--- src/rtl/i2c_pkg.sv ---
// Shared definitions for the I2C write-only target: FSM encodings, default
// address and the address-phase decode helper.
package i2c_pkg;

  typedef enum logic [3:0] {
    ST_IDLE     = 4'd0,
    ST_ADDR     = 4'd1,
    ST_ACK_ADDR = 4'd2,
    ST_DATA     = 4'd3,
    ST_ACK_DATA = 4'd4,
    ST_IGNORE   = 4'd5
  } state_t;

  localparam logic [6:0] DEFAULT_SLAVE_ADDR = 7'h50;

  // True when the address byte selects this target for a write.
  function automatic logic is_write_to(input logic [7:0] addr_byte, input logic [6:0] addr);
    return (addr_byte[7:1] == addr) && (addr_byte[0] == 1'b0);
  endfunction

endpackage

--- src/rtl/i2c_sync_edge.sv ---
// Two-flop synchronizer with one history stage; emits the synchronized level
// and single-clk rise/fall pulses. Resets to the idle-bus level (high).
module i2c_sync_edge (
  input  logic clk,
  input  logic reset,
  input  logic din,
  output logic level,
  output logic rise,
  output logic fall
);

  logic meta_r;
  logic sync_r;
  logic hist_r;

  // Synchronizer chain plus history register for edge detection.
  always_ff @(posedge clk) begin
    if (!reset) begin
      meta_r <= 1'b1;
      sync_r <= 1'b1;
      hist_r <= 1'b1;
    end else begin
      meta_r <= din;
      sync_r <= meta_r;
      hist_r <= sync_r;
    end
  end

  assign level = sync_r;
  assign rise  = sync_r & ~hist_r;
  assign fall  = ~sync_r & hist_r;

endmodule

--- src/rtl/i2c_slave.sv ---
// I2C write-only target: receives address + data bytes, ACKs its own address
// and every data byte, and flags each received byte with a one-clk pulse.
module i2c_slave
  import i2c_pkg::*;
#(
  parameter logic [6:0] SLAVE_ADDR = DEFAULT_SLAVE_ADDR
) (
  input  logic       clk,
  input  logic       reset,
  input  logic       scl,
  input  logic       sda_in,
  output logic       sda_out,
  output logic       sda_oe,
  output logic [7:0] data_out,
  output logic       data_valid,
  output logic       addr_match,
  output logic [3:0] state
);

  logic   scl_level, scl_rise, scl_fall;
  logic   sda_level, sda_rise, sda_fall;
  logic   scl_steady_s, start_s, stop_s;
  state_t state_r;
  logic [2:0] bit_cnt_r;
  logic [7:0] shift_r;
  logic       byte_full_r;

  i2c_sync_edge u_scl_sync (
    .clk   (clk),
    .reset (reset),
    .din   (scl),
    .level (scl_level),
    .rise  (scl_rise),
    .fall  (scl_fall)
  );

  i2c_sync_edge u_sda_sync (
    .clk   (clk),
    .reset (reset),
    .din   (sda_in),
    .level (sda_level),
    .rise  (sda_rise),
    .fall  (sda_fall)
  );

  // SCL high now and in the previous sample (level without a fresh rise).
  assign scl_steady_s = scl_level & ~scl_rise;
  assign start_s      = sda_fall & scl_steady_s;
  assign stop_s       = sda_rise & scl_steady_s;
  assign state        = state_r;

  // Protocol FSM; bus conditions override any byte in progress.
  always_ff @(posedge clk) begin
    if (!reset) begin
      state_r     <= ST_IDLE;
      sda_oe      <= 1'b0;
      sda_out     <= 1'b1;
      data_out    <= 8'd0;
      data_valid  <= 1'b0;
      addr_match  <= 1'b0;
      bit_cnt_r   <= 3'd0;
      shift_r     <= 8'd0;
      byte_full_r <= 1'b0;
    end else begin
      data_valid <= 1'b0;
      if (stop_s) begin
        state_r     <= ST_IDLE;
        sda_oe      <= 1'b0;
        sda_out     <= 1'b1;
        addr_match  <= 1'b0;
        byte_full_r <= 1'b0;
      end else if (start_s) begin
        state_r     <= ST_ADDR;
        sda_oe      <= 1'b0;
        sda_out     <= 1'b1;
        addr_match  <= 1'b0;
        bit_cnt_r   <= 3'd7;
        shift_r     <= 8'd0;
        byte_full_r <= 1'b0;
      end else begin
        case (state_r)
          ST_IDLE: begin
          end
          ST_ADDR, ST_DATA: begin
            if (scl_rise && !byte_full_r) begin
              shift_r <= {shift_r[6:0], sda_level};
              if (bit_cnt_r == 3'd0) begin
                byte_full_r <= 1'b1;
              end else begin
                bit_cnt_r <= bit_cnt_r - 3'd1;
              end
            end else if (scl_fall && byte_full_r) begin
              byte_full_r <= 1'b0;
              if (state_r == ST_ADDR) begin
                if (is_write_to(shift_r, SLAVE_ADDR)) begin
                  sda_oe     <= 1'b1;
                  sda_out    <= 1'b0;
                  addr_match <= 1'b1;
                  state_r    <= ST_ACK_ADDR;
                end else begin
                  state_r <= ST_IGNORE;
                end
              end else begin
                data_out   <= shift_r;
                data_valid <= 1'b1;
                sda_oe     <= 1'b1;
                sda_out    <= 1'b0;
                state_r    <= ST_ACK_DATA;
              end
            end
          end
          ST_ACK_ADDR, ST_ACK_DATA: begin
            if (scl_fall) begin
              sda_oe    <= 1'b0;
              sda_out   <= 1'b1;
              bit_cnt_r <= 3'd7;
              state_r   <= ST_DATA;
            end
          end
          ST_IGNORE: begin
          end
          default: begin
            state_r    <= ST_IDLE;
            sda_oe     <= 1'b0;
            sda_out    <= 1'b1;
            addr_match <= 1'b0;
          end
        endcase
      end
    end
  end

endmodule

--- config.mk ---
export PLATFORM = ihp-sg13g2
export DESIGN_NAME = i2c_slave
export DESIGN_NICKNAME = d
export VERILOG_FILES = /design/src/rtl/i2c_pkg.sv /design/src/rtl/i2c_sync_edge.sv /design/src/rtl/i2c_slave.sv
export SDC_FILE = /design/constraint.sdc
export NUM_CORES = 1
export LEC_CHECK = 0
export BUFFER_PORTS_ARGS = -buffer_cell sg13g2_buf_2
export CAP_MARGIN = 5
export CORE_ASPECT_RATIO = 0.7
export CORE_UTILIZATION = 35
export CTS_BUF_LIST = sg13g2_buf_4 sg13g2_buf_8
export DETAILED_ROUTE_END_ITERATION = 10
export GPL_ROUTABILITY_DRIVEN = 0
export SLEW_MARGIN = 0
export SYNTH_ARGS = -nofsm -noshare
export SYNTH_HDL_FRONTEND = slang
export SYNTH_SLANG_ARGS = --single-unit
--- constraint.sdc ---
create_clock -name clk -period 1 [get_ports clk]
set_input_delay 0.1 -clock clk [delete_from_list [all_inputs] [get_ports clk]]
set_output_delay 0.1 -clock clk [all_outputs]
set_load 0.02 [all_outputs]
== Yosys cells after proc, flatten, opt, wreduce, memory -nomap -nowiden ==
Cells that the tools add are included.
Storage, ports and cells
  bits in registers: 34
  output and inout bits: 16
  logic and storage cells: 118
  input port bits: 4
Cells by class
  multiplexer cells: 35
  eq/ne operators: 19
  bitwise gates (word level): 22
  add/sub/neg operators: 1
  reductions and logical operators: 25
Operators by type and width (number)
  $mux W8: 3
  $mux W1: 18
  $ne A3 B3 Y1 const B: 6
  $mux W4: 4
  $mux W3: 5
  $not A1 Y1: 15
  $reduce_and A5 Y1: 3
  $pmux W4 S3: 1
  $ne A2 B2 Y1 const B: 5
  $eq A4 B2 Y1 const B: 2
  $eq A4 B3 Y1 const B: 2
  $reduce_and A4 Y1: 2
  $reduce_or A2 Y1: 4
  $and A1 B1 Y1: 7
  $eq A7 B7 Y1 const B: 1
  $pmux W1 S3: 2
  $pmux W3 S2: 1
  $reduce_and A3 Y1: 2
  $reduce_and A6 Y1: 1
  $reduce_bool A2 Y1: 3
  $reduce_or A6 Y1: 1
  $eq A4 B1 Y1 const B: 1
  $logic_not A4 Y1: 1
  $ne A2 B1 Y1 const B: 2
  other kinds (8): 10

== Logic depth before layout (Yosys ltp) ==
Gate-level depths: netlist of the first run.
  depth after elaboration: 8
  gate-level depth with buffers: 7

== Modules after synthesis ==
A second synthesis of the first run with hierarchy kept.
Second synthesis, totals
  cells, all modules: 159
  area, all modules: 2875.4 um^2
By module, submodules not included
  i2c_slave: cells an instance 141, times used 1, area each 2461.7 um^2
  i2c_sync_edge: cells an instance 9, times used 2, area each 206.8 um^2

== Least setup slack after synthesis of the first run ==
OpenSTA, ideal clock, no wires.
  path kind: reg2reg
  start: reg state_r[0] (netlist: state[0])
  end: reg state_r[2] (netlist: state[2])
  stages on the path, launching flop included: 6
  slack: -0.043 ns
  data required time: 0.877 ns
  data arrival time: 0.920 ns
  period minus slack after synthesis: 1.043 ns
  path through: dfrbpq_1 nor2b_2 a22oi_1 o21ai_1 mux2_1 nor2_1
Between the ends
  cells in the longest elaborated chain, start to end: 5
  elaborated cells between the ends (all ways): 18
  those cells by class: 8 x eq/ne; 4 x mux; 1 x bitwise; 5 x reduce/logical
RTL lines
  from (decl): RTL line i2c_slave.sv:23  | state_t state_r;
  from (signal assigned): RTL line i2c_slave.sv:55  | state_r <= ST_IDLE;
  from (signal assigned): RTL line i2c_slave.sv:67  | state_r <= ST_IDLE;
  from (signal assigned): RTL line i2c_slave.sv:73  | state_r <= ST_ADDR;
  $eq A4 B1 Y1: RTL line i2c_slave.sv:81, i2c_slave.sv:94
  $mux W4: RTL line i2c_slave.sv:94  | if (state_r == ST_ADDR) begin
  $mux W4: RTL line i2c_slave.sv:92  | end else if (scl_fall && byte_full_r) begin
  $mux W4: RTL line i2c_slave.sv:85  | if (scl_rise && !byte_full_r) begin
  $pmux W4 S3: RTL line i2c_slave.sv:81  | case (state_r)
Several ways; a longest one is shown, not always the timed one. The select of a mux whose other input is x is not followed.
A chain may end at the register's enable or synchronous reset.

== Worst setup path after layout of the first run ==
  start: reg state_r[2] (netlist: state[2])
  end: reg state_r[0] (netlist: state[0])
Between the ends
  cells in the longest elaborated chain, start to end: 6
  elaborated cells between the ends (all ways): 19
  those cells by class: 9 x eq/ne; 5 x mux; 5 x reduce/logical
RTL lines
  $eq A4 B1 Y1: RTL line i2c_slave.sv:81, i2c_slave.sv:94
  $mux W4: RTL line i2c_slave.sv:94
  $mux W4: RTL line i2c_slave.sv:92
  $mux W4: RTL line i2c_slave.sv:85
  $pmux W4 S3: RTL line i2c_slave.sv:81
  $mux W1: RTL line i2c_slave.sv:72  | end else if (start_s) begin
Several ways; a longest one is shown, not always the timed one. The select of a mux whose other input is x is not followed.

==> impl_metrics.ini, run 1 <==
[final_layout]
drive_gt1_frac = 0.228
final_util = 0.501
final_common_cell = buf_1
area_delta_synth_final_pct = 35.1
num-nets-final = 275
diodes = 0
final_cell_mix = buf_1 (38), tiehi (33), dfrbpq_1 (27), nand2_1 (22), buf_2 (20)

[setup_path]
crit_start = state[2]
reg2regPathDepth = 8
critPathCaptureType = register
worstPathMaxFanout = 7
timing.rr.end = state[0]
r2r_setup_slack_ns = -0.05
cp_top_family = buffers and inverters
critical_path_arrival_ns = 1.15
worstPathRequired_ns = 1.09
crit_end = state[0]
critPathBufInv = 3
slowest_delay_ns = 0.21
crit_slowest_cell = dfrbpq_2
worstSetupStartpointType = register
crit_chain = buf_1, or2_1, a22oi_1, o21ai_1, buf_2, buf_1, and3_1, nor3_2
cp_common_cell = buf_1
path_depth = 8
critPathKind = register to register
timing.rr.start = state[2]

[sta]
setup_viol = 8
fin_crit_sh = 1.05
tightest_slew_ns = 0.225
fin_ws_ns = -0.0544
report.final.hold_viol_count = 0
period_needed_ns = 1.05
rsz0062_at_grt = yes
clock_skew_ns = 0.00728
drv_fanout = 0
finalMaxSlewViolations = 0
relSlewSlack = 0.910
setup_tns_ns = -0.174
fmax_mhz = 948

[yosys]
synth_area_per_cell_sq_um = 16.7
synth_cell_types = 28
netlist_instances = 172
yosys_register_bits = 33
netlist_area_sq_mm = 0.00286
yosys_warnings = 1
ys_seq_area_frac = 0.564

[clocking]
clock_latency_ns = 0.23
htree_levels = 3
clock-sinks = 33
cts_made_buffers = 9
cts_tree = built
cts_buffer_depth = 2
root_buffer = buf_4
path_clk_slew_ns = 0.04
hold_buffers = 0

[floorplanning]
die_y_um = 111
tap_cells = 0
io-pin-count = 20
std_cell_rows = 19
start_util = 0.371
die_w_um = 143
die-area_sq_mm = 0.0158
coreArea_sq_mm = 0.00772

[global_routing]
overflow = 0
grt_max_degree = 9
grt_pass1_vias = 1429
grt_pass1_wl_um = 8130
antenna_found_initial = 0
grt_usage = 0.0462

[route]
num_vias = 1422
drtIter0Drc = 45
firstDrtPassIters = 4
wl_per_cell_um = 19.1
ant_nets = 0
wl_um = 5280
vias_per_cell = 5.15
drcViolationCount = 0

[status]
violations = negative setup slack
status = finished, violations left

[pwr]
p_total_mw = 2.56
p_per_area_mw_per_mm2 = 662
leakagePower_nw = 257
irDropWorstVdd_uv = 6140

[flow_run]
maxCapViolCount = 0

[worst_hold_path]
min_path_type = input pin to register
holdCritStartpoint = scl
whs_path_depth = 2

[placement]
dpl.hpwl_um = 3760
port_buffers = 18
==> worst reg2reg max path, stage by stage (launching register included) <==
cell	delay (ns)
dfrbpq_2	0.21
buf_1	0.08
or2_1	0.11
a22oi_1	0.10
o21ai_1	0.09
buf_2	0.11
buf_1	0.08
and3_1	0.08
nor3_2	0.07
==> kinds of logic after synthesis <==
family          after synthesis  share of synthesized area
flops                        33                      0.564
other cells                   2                    0.00507
simple gates                 81                      0.250
buf+inv                      16                     0.0418
mux                           1                    0.00633
compound gates               39                      0.133
==> timing repair <==
action	in CTS	in global routing
resized for setup	4	27
endpoints found under the setup margin	17	25
pin swaps	1	15
setup buffers	3	9
==> state kept, by name, indices dropped and copies added (netlist names), 3 cells and up <==
| signal | cells |
|---|---|
| state | 3 |
| data_out | 8 |
| shift_r | 8 |
| bit_cnt_r | 3 |
==> metal layers <==
metal	vias to the layer above	GRT usage	wire, um
Metal1	770	-	-
Metal3	15	0.0862	2550
Metal4	0	0	85
Metal2	637	0.0995	2640
Metal5	-	0	0
==> final cells by class <==
class / count / area [sq um]
sequential: 33 / 1630
fill: 463 / 3850
multi-input combinational: 121 / 1200
timing repair buffer: 63 / 575
inverter: 9 / 49.0
clock buffer: 9 / 131
clock inverter: 7 / 38.1
tie: 34 / 247
==> power breakdown <==
group | total [mW] | switching [mW] | internal, mW
Clock | 0.683 | 0.332 | 0.350
Combinational | 0.0976 | 0.0653 | 0.0323
Sequential | 1.78 | 0.00709 | 1.77
==> Yosys cell counts <==
cell | n | area (sq um)
dfrbpq_1 | 33 | 1620
nor2b_2 | 1 | 12.7
tielo | 1 | 7.26
nand3b_1 | 2 | 25.4
or2_1 | 1 | 9.07
a21oi_1 | 23 | 209
nand2b_2 | 1 | 14.5
a22oi_1 | 1 | 10.8
nor2_1 | 9 | 65.3
mux2_1 | 1 | 18.1
nor2b_1 | 6 | 54.4
nand2_1 | 29 | 210
nor4_2 | 1 | 21.8
tiehi | 1 | 7.26
and2_1 | 2 | 18.1
nand3_1 | 4 | 36.3
buf_2 | 2 | 18.1
a21o_1 | 4 | 50.8
o21ai_1 | 9 | 81.6
inv_1 | 9 | 49.0
nand4_1 | 1 | 10.9
a221oi_1 | 2 | 29.0
nand2b_1 | 17 | 154
nor3_1 | 3 | 27.2
buf_8 | 1 | 23.6
buf_1 | 4 | 29.0
or4_1 | 2 | 29.0
and3_1 | 2 | 25.4
==> metrics by stage <==
stage               cells  setup slack [ns]  area [sq um]  hold WS (ns)
floorplan             204            0.0131          3100         0.197
global placement      248           0.00750          3470         0.254
detailed placement    248           -0.0150          3470         0.257
finish                276           -0.0544          3870        0.0344
CTS                   267           -0.0293          3680        0.0225
global route          276            -0.127          3870        0.0111
==> how the worst min path moves through the flow <==
| stage | endpoint | slack, ns |
|---|---|---|
| 3_3_place_gp | u_sda_sync.level | 0.25 |
| 3_5_place_dp | u_scl_sync.level | 0.26 |
| 5_1_grt | u_scl_sync.meta_r | 0.01 |
| 2_1_floorplan | u_scl_sync.meta_r | 0.20 |
| 4_1_cts | u_scl_sync.meta_r | 0.02 |
| 6_report | u_scl_sync.meta_r | 0.03 |
Note: power is estimated with default switching activity, not from simulation.
==> inputs of run 2 (changes only) <==
--- a/config.mk
+++ b/config.mk
@@ -13,4 +13,5 @@
 export DETAILED_ROUTE_END_ITERATION = 10
 export GPL_ROUTABILITY_DRIVEN = 0
+export GPL_TIMING_DRIVEN = 1
 export SLEW_MARGIN = 0
 export SYNTH_ARGS = -nofsm -noshare
==> constraint.sdc (replaced) <==
create_clock -name clk -period 1 [get_ports clk]
set_input_delay 0.15 -clock clk [delete_from_list [all_inputs] [get_ports clk]]
set_output_delay 0.15 -clock clk [all_outputs]
set_load 0.02 [all_outputs]
==> impl_metrics.ini, run 2 (same netlist as run 1, synthesis figures left out) <==
[route]
firstDrtPassIters = 4
wl_metal3_um = 2460
drtIter0Drc = 60
wl_per_cell_um = 18.7
ant_nets = 0
drcViolationCount = 0
vias_per_cell = 5.21
wl_metal4_um = 61
num_vias = 1438
top_layer_used = Metal4
wl_um = 5170
wirelength_metal2_um = 2650

[floorplanning]
tap_cells = 0
std_cell_rows = 19
die-area_sq_mm = 0.0158
start_util = 0.371
io-pin-count = 20
die_y_um = 111
coreArea_sq_mm = 0.00772
die_w_um = 143

[setup_path]
cp_common_cell = a221oi_1
worstPathMaxFanout = 6
critical_path_arrival_ns = 1.19
worstPathRequired_ns = 1.09
worstSetupStartpointType = register
crit_chain = nand2b_2, nor4_2, a221oi_1, a21o_1, a221oi_1
slowest_delay_ns = 0.21
critPathKind = register to register
crit_slowest_cell = dfrbpq_2
critPathCaptureType = register

[flow_run]
maxCapViolCount = 0

[clocking]
cts_buffer_depth = 2
clock_latency_ns = 0.23
cts_made_buffers = 9
path_clk_slew_ns = 0.04
hold_buffers = 0
htree_levels = 3
root_buffer = buf_4
cts_tree = built
clock-sinks = 33

[global_routing]
grt_usage = 0.0471
overflow = 0
grt_pass1_wl_um = 8360
antenna_found_initial = 0
grt_pass1_vias = 1477
grt_max_degree = 9

[sta]
rsz0062_at_grt = yes
tightest_slew_ns = 0.310
fin_crit_sh = 1.10
fin_ws_ns = -0.102
drv_fanout = 0
report.final.hold_viol_count = 0
hold_ws_ns = 0.0806
clock_skew_ns = 0.00466
finalMaxSlewViolations = 0
fmax_mhz = 908
period_needed_ns = 1.10
setup_viol = 11
relSlewSlack = 0.876

[final_layout]
seqCellArea_sq_mm = 0.00162
num-nets-final = 275
diodes = 0
fillCellCount = 456
area_delta_synth_final_pct = 32.1
drive_gt1_frac = 0.199
final_cell_mix = buf_1 (36), tiehi (33), dfrbpq_1 (30), nand2_1 (28), buf_2 (25)
multi_input_area_sq_mm = 0.00117
reg_top3 = data_out x8, shift_r x8
final_common_cell = buf_1

[pwr]
p_sw_frac = 0.158
switchingPower_mw = 0.405
irDropWorstVdd_uv = 7380
intPower_mw = 2.15
seqPwrFrac = 0.695
leakagePower_nw = 261
comb_power_share = 0.037
p_total_mw = 2.56
pwr-share-clk = 0.267
p_per_area_mw_per_mm2 = 676

[placement]
dpl.hpwl_um = 3810
port_buffers = 18

[status]
violations = negative setup slack
status = finished, violations left

[worst_hold_path]
min_path_type = input pin to register
==> run 2: changes by cell type in the layout (fill, tap and decap cells not counted), moves of 4 or more <==
cell,delta
buf_2,+5
buf_8,-4
nand2_1,+6
nand2_2,-6
==> run 2: path summary, 6_finish.rpt <==
path              cells past startpoint                end         startpoint  slack [ns]
setup / recovery                      5       bit_cnt_r[1]           state[2]       -0.10
hold / removal                        2  u_sda_sync.meta_r             sda_in        0.08
setup reg to reg                      5       bit_cnt_r[1]           state[2]       -0.10
hold reg to reg                       1   u_scl_sync.level  u_scl_sync.meta_r        0.27
==> run 2: repair_timing <==
item / CTS / global route
pin swaps: 3 / 8
resized for setup: 4 / 13
setup buffers: 5 / 8
setup endpoints to repair: 17 / 25
endpoints found under the hold margin: 0 / 0
==> run 2: routing by layer <==
layer,vias up,global-route usage
Metal5,-,0
Metal3,22,0.0839
Metal4,0,0
Metal2,643,0.107
Metal1,773,-
==> run 2: cell type report <==
type,instances,share of cell area
Clock inverter,7,0.0101
Tie cell,34,0.0652
Sequential cell,33,0.429
Multi-Input combinational cell,121,0.309
Inverter,9,0.0134
Clock buffer,9,0.0345
Timing Repair Buffer,63,0.139
==> run 2: critical path, delay by kind of cell (launching register included) <==
family / cells / cell delay [ns]
AND/OR/NAND/NOR: 2 / 0.30
flip-flops: 1 / 0.21
AO/OA/AOI/OAI: 3 / 0.46
==> run 2: per-stage QoR <==
step	setup WS, ns	setup TNS (ns)	cells	util	area (sq um)
finish	-0.102	-0.418	276	0.490	3780
global route	-0.152	-1.49	276	0.490	3780
CTS	-0.0344	-0.0635	268	0.475	3670
detailed placement	-0.0503	-0.173	247	0.448	3460
global placement	0.0167	0	247	0.448	3460
floorplan	0.0131	0	204	-	3100
==> run 2: power groups by stage <==
stage                     Sequential [mW]  Combinational [mW]  Clock, mW
after floorplan                      1.80              0.0572          0
after global placement               1.80              0.0830          0
after detailed placement             1.80              0.0846          0
after CTS                            1.78              0.0875      0.706
after global routing                 1.78               0.110      0.763
final                                1.78              0.0958      0.684
==> inputs of run 3 (changes only) <==
--- a/config.mk
+++ b/config.mk
@@ -8,5 +8,5 @@
 export BUFFER_PORTS_ARGS = -buffer_cell sg13g2_buf_2
 export CAP_MARGIN = 5
-export CORE_ASPECT_RATIO = 0.7
+export CORE_ASPECT_RATIO = 1.5
 export CORE_UTILIZATION = 35
 export CTS_BUF_LIST = sg13g2_buf_4 sg13g2_buf_8
==> constraint.sdc (replaced) <==
create_clock -name clk -period 1 [get_ports clk]
set_input_delay 0.05 -clock clk [delete_from_list [all_inputs] [get_ports clk]]
set_output_delay 0.05 -clock clk [all_outputs]
set_load 0.02 [all_outputs]
==> impl_metrics.ini, run 3 (same netlist as run 1, synthesis figures left out) <==
[sta]
report.final.hold_viol_count = 0
fmax_mhz = 983
setup_viol = 5
fin_ws_ns = -0.0177
tightest_slew_ns = 0.216
fin_crit_sh = 1.02
rsz0062_at_grt = yes
finalMaxSlewViolations = 0
relSlewSlack = 0.914
clock_skew_ns = 0.00215
drv_fanout = 0
period_needed_ns = 1.02

[floorplanning]
io-pin-count = 20
die_y_um = 146
coreArea_sq_mm = 0.00777
start_util = 0.369
die-area_sq_mm = 0.0159
die_w_um = 109
std_cell_rows = 28
tap_cells = 0

[global_routing]
grt_usage = 0.0455
overflow = 0
grt_max_degree = 9
antenna_found_initial = 0
grt_pass1_wl_um = 7870
grt_pass1_vias = 1371

[clocking]
path_clk_slew_ns = 0.04
clock_latency_ns = 0.22
cts_buffer_depth = 2
cts_made_buffers = 9
clock-sinks = 33
cts_tree = built
root_buffer = buf_4
htree_levels = 3

[setup_path]
crit_chain = nand2b_2, nor4_2, a221oi_1, a21o_1, a221oi_1
critical_path_arrival_ns = 1.10
critPathKind = register to register
critPathCaptureType = register
crit_end = bit_cnt_r[1]
crit_start = state[2]
worstSetupStartpointType = register
timing.rr.start = state[2]
worstPathRequired_ns = 1.08
slowest_delay_ns = 0.20
reg2regPathDepth = 5
r2r_setup_slack_ns = -0.02
worstPathMaxFanout = 6
cp_common_cell = a221oi_1
timing.rr.end = bit_cnt_r[1]
crit_slowest_cell = dfrbpq_2

[route]
drcViolationCount = 0
num_vias = 1316
wl_um = 4800
vias_per_cell = 4.84
drtIter0Drc = 76
wl_per_cell_um = 17.6
firstDrtPassIters = 4
ant_nets = 0

[final_layout]
final_util = 0.493
num-nets-final = 271
diodes = 0
drive_gt1_frac = 0.202
fillCellCount = 482
multi_input_area_sq_mm = 0.00117
final_common_cell = tiehi
seqCellArea_sq_mm = 0.00162
area_delta_synth_final_pct = 33.9
reg_top3 = data_out x8, shift_r x8
final_cell_mix = tiehi (33), dfrbpq_1 (31), buf_1 (28), nand2_1 (26), buf_2 (22)

[pwr]
p_total_mw = 2.54
leakagePower_nw = 259
p_per_area_mw_per_mm2 = 662
irDropWorstVdd_uv = 4730

[status]
violations = negative setup slack
status = finished, violations left

[worst_hold_path]
holdCritStartpoint = reset
min_path_type = input pin to register

[flow_run]
maxCapViolCount = 0

[placement]
dpl.hpwl_um = 3490
port_buffers = 18
## run 3: changes by cell type in the layout (fill, tap and decap cells not counted), sizes merged
cell	before	now
buf	72	66
dlygate4sd3	0	2
## run 3: critical path, delay by kind of cell (launching register included)
kind | cells | cell delay, ns
and+or+nand+nor | 2 | 0.29
DFF | 1 | 0.20
AOI/OAI and AO/OA | 3 | 0.39
## run 3: final cells by class
cell class | count | share of cell area
inverter | 9 | 0.0128
tie | 34 | 0.0643
clock inverter | 7 | 0.00993
sequential | 33 | 0.422
multi-input combinational | 121 | 0.305
clock buffer | 9 | 0.0341
timing repair buffer | 59 | 0.152
## run 3: metrics by stage
step                      setup TNS, ns  hold slack [ns]  cells  setup WS, ns  cell area (sq um)
after floorplan                       0            0.147    204        0.0131               3100
after global placement                0            0.212    247        0.0100               3450
after detailed placement      -0.000126            0.215    247     -0.000126               3450
after CTS                      -0.00219           0.0391    267      -0.00219               3670
after global routing              -1.08           0.0373    272        -0.101               3840
final                           -0.0450           0.0423    272       -0.0177               3840
## run 3: what timing repair did
| action | CTS | global route |
|---|---|---|
| setup buffers | 2 | 5 |
| hold endpoints to repair | 2 | 0 |
| pin swaps | 1 | 17 |
| cloned | 0 | 0 |
| setup endpoints to repair | 5 | 24 |
| gates resized for setup | 1 | 22 |
| hold buffers | 2 | 0 |
## run 3: where the power goes
part           switching [mW]  internal [mW]
Sequential            0.00688           1.77
Clock                   0.310          0.350
Combinational          0.0614         0.0374
Total                   0.378           2.16
## run 3: worst min path at each step
stage,slack [ns],to,cells past startpoint
2_1_floorplan,0.15,u_scl_sync.meta_r,1
3_3_place_gp,0.21,u_scl_sync.meta_r,2
3_5_place_dp,0.22,u_scl_sync.meta_r,2
4_1_cts,0.04,data_valid,2
5_1_grt,0.04,data_valid,2
6_report,0.04,data_valid,2
## run 3: per-layer routing
layer | wire (um) | track usage | vias up
Metal1 | - | - | 766
Metal2 | 2900 | 0.123 | 536
Metal3 | 1850 | 0.0663 | 14
Metal4 | 50 | 0 | 0
Metal5 | 0 | 0 | -
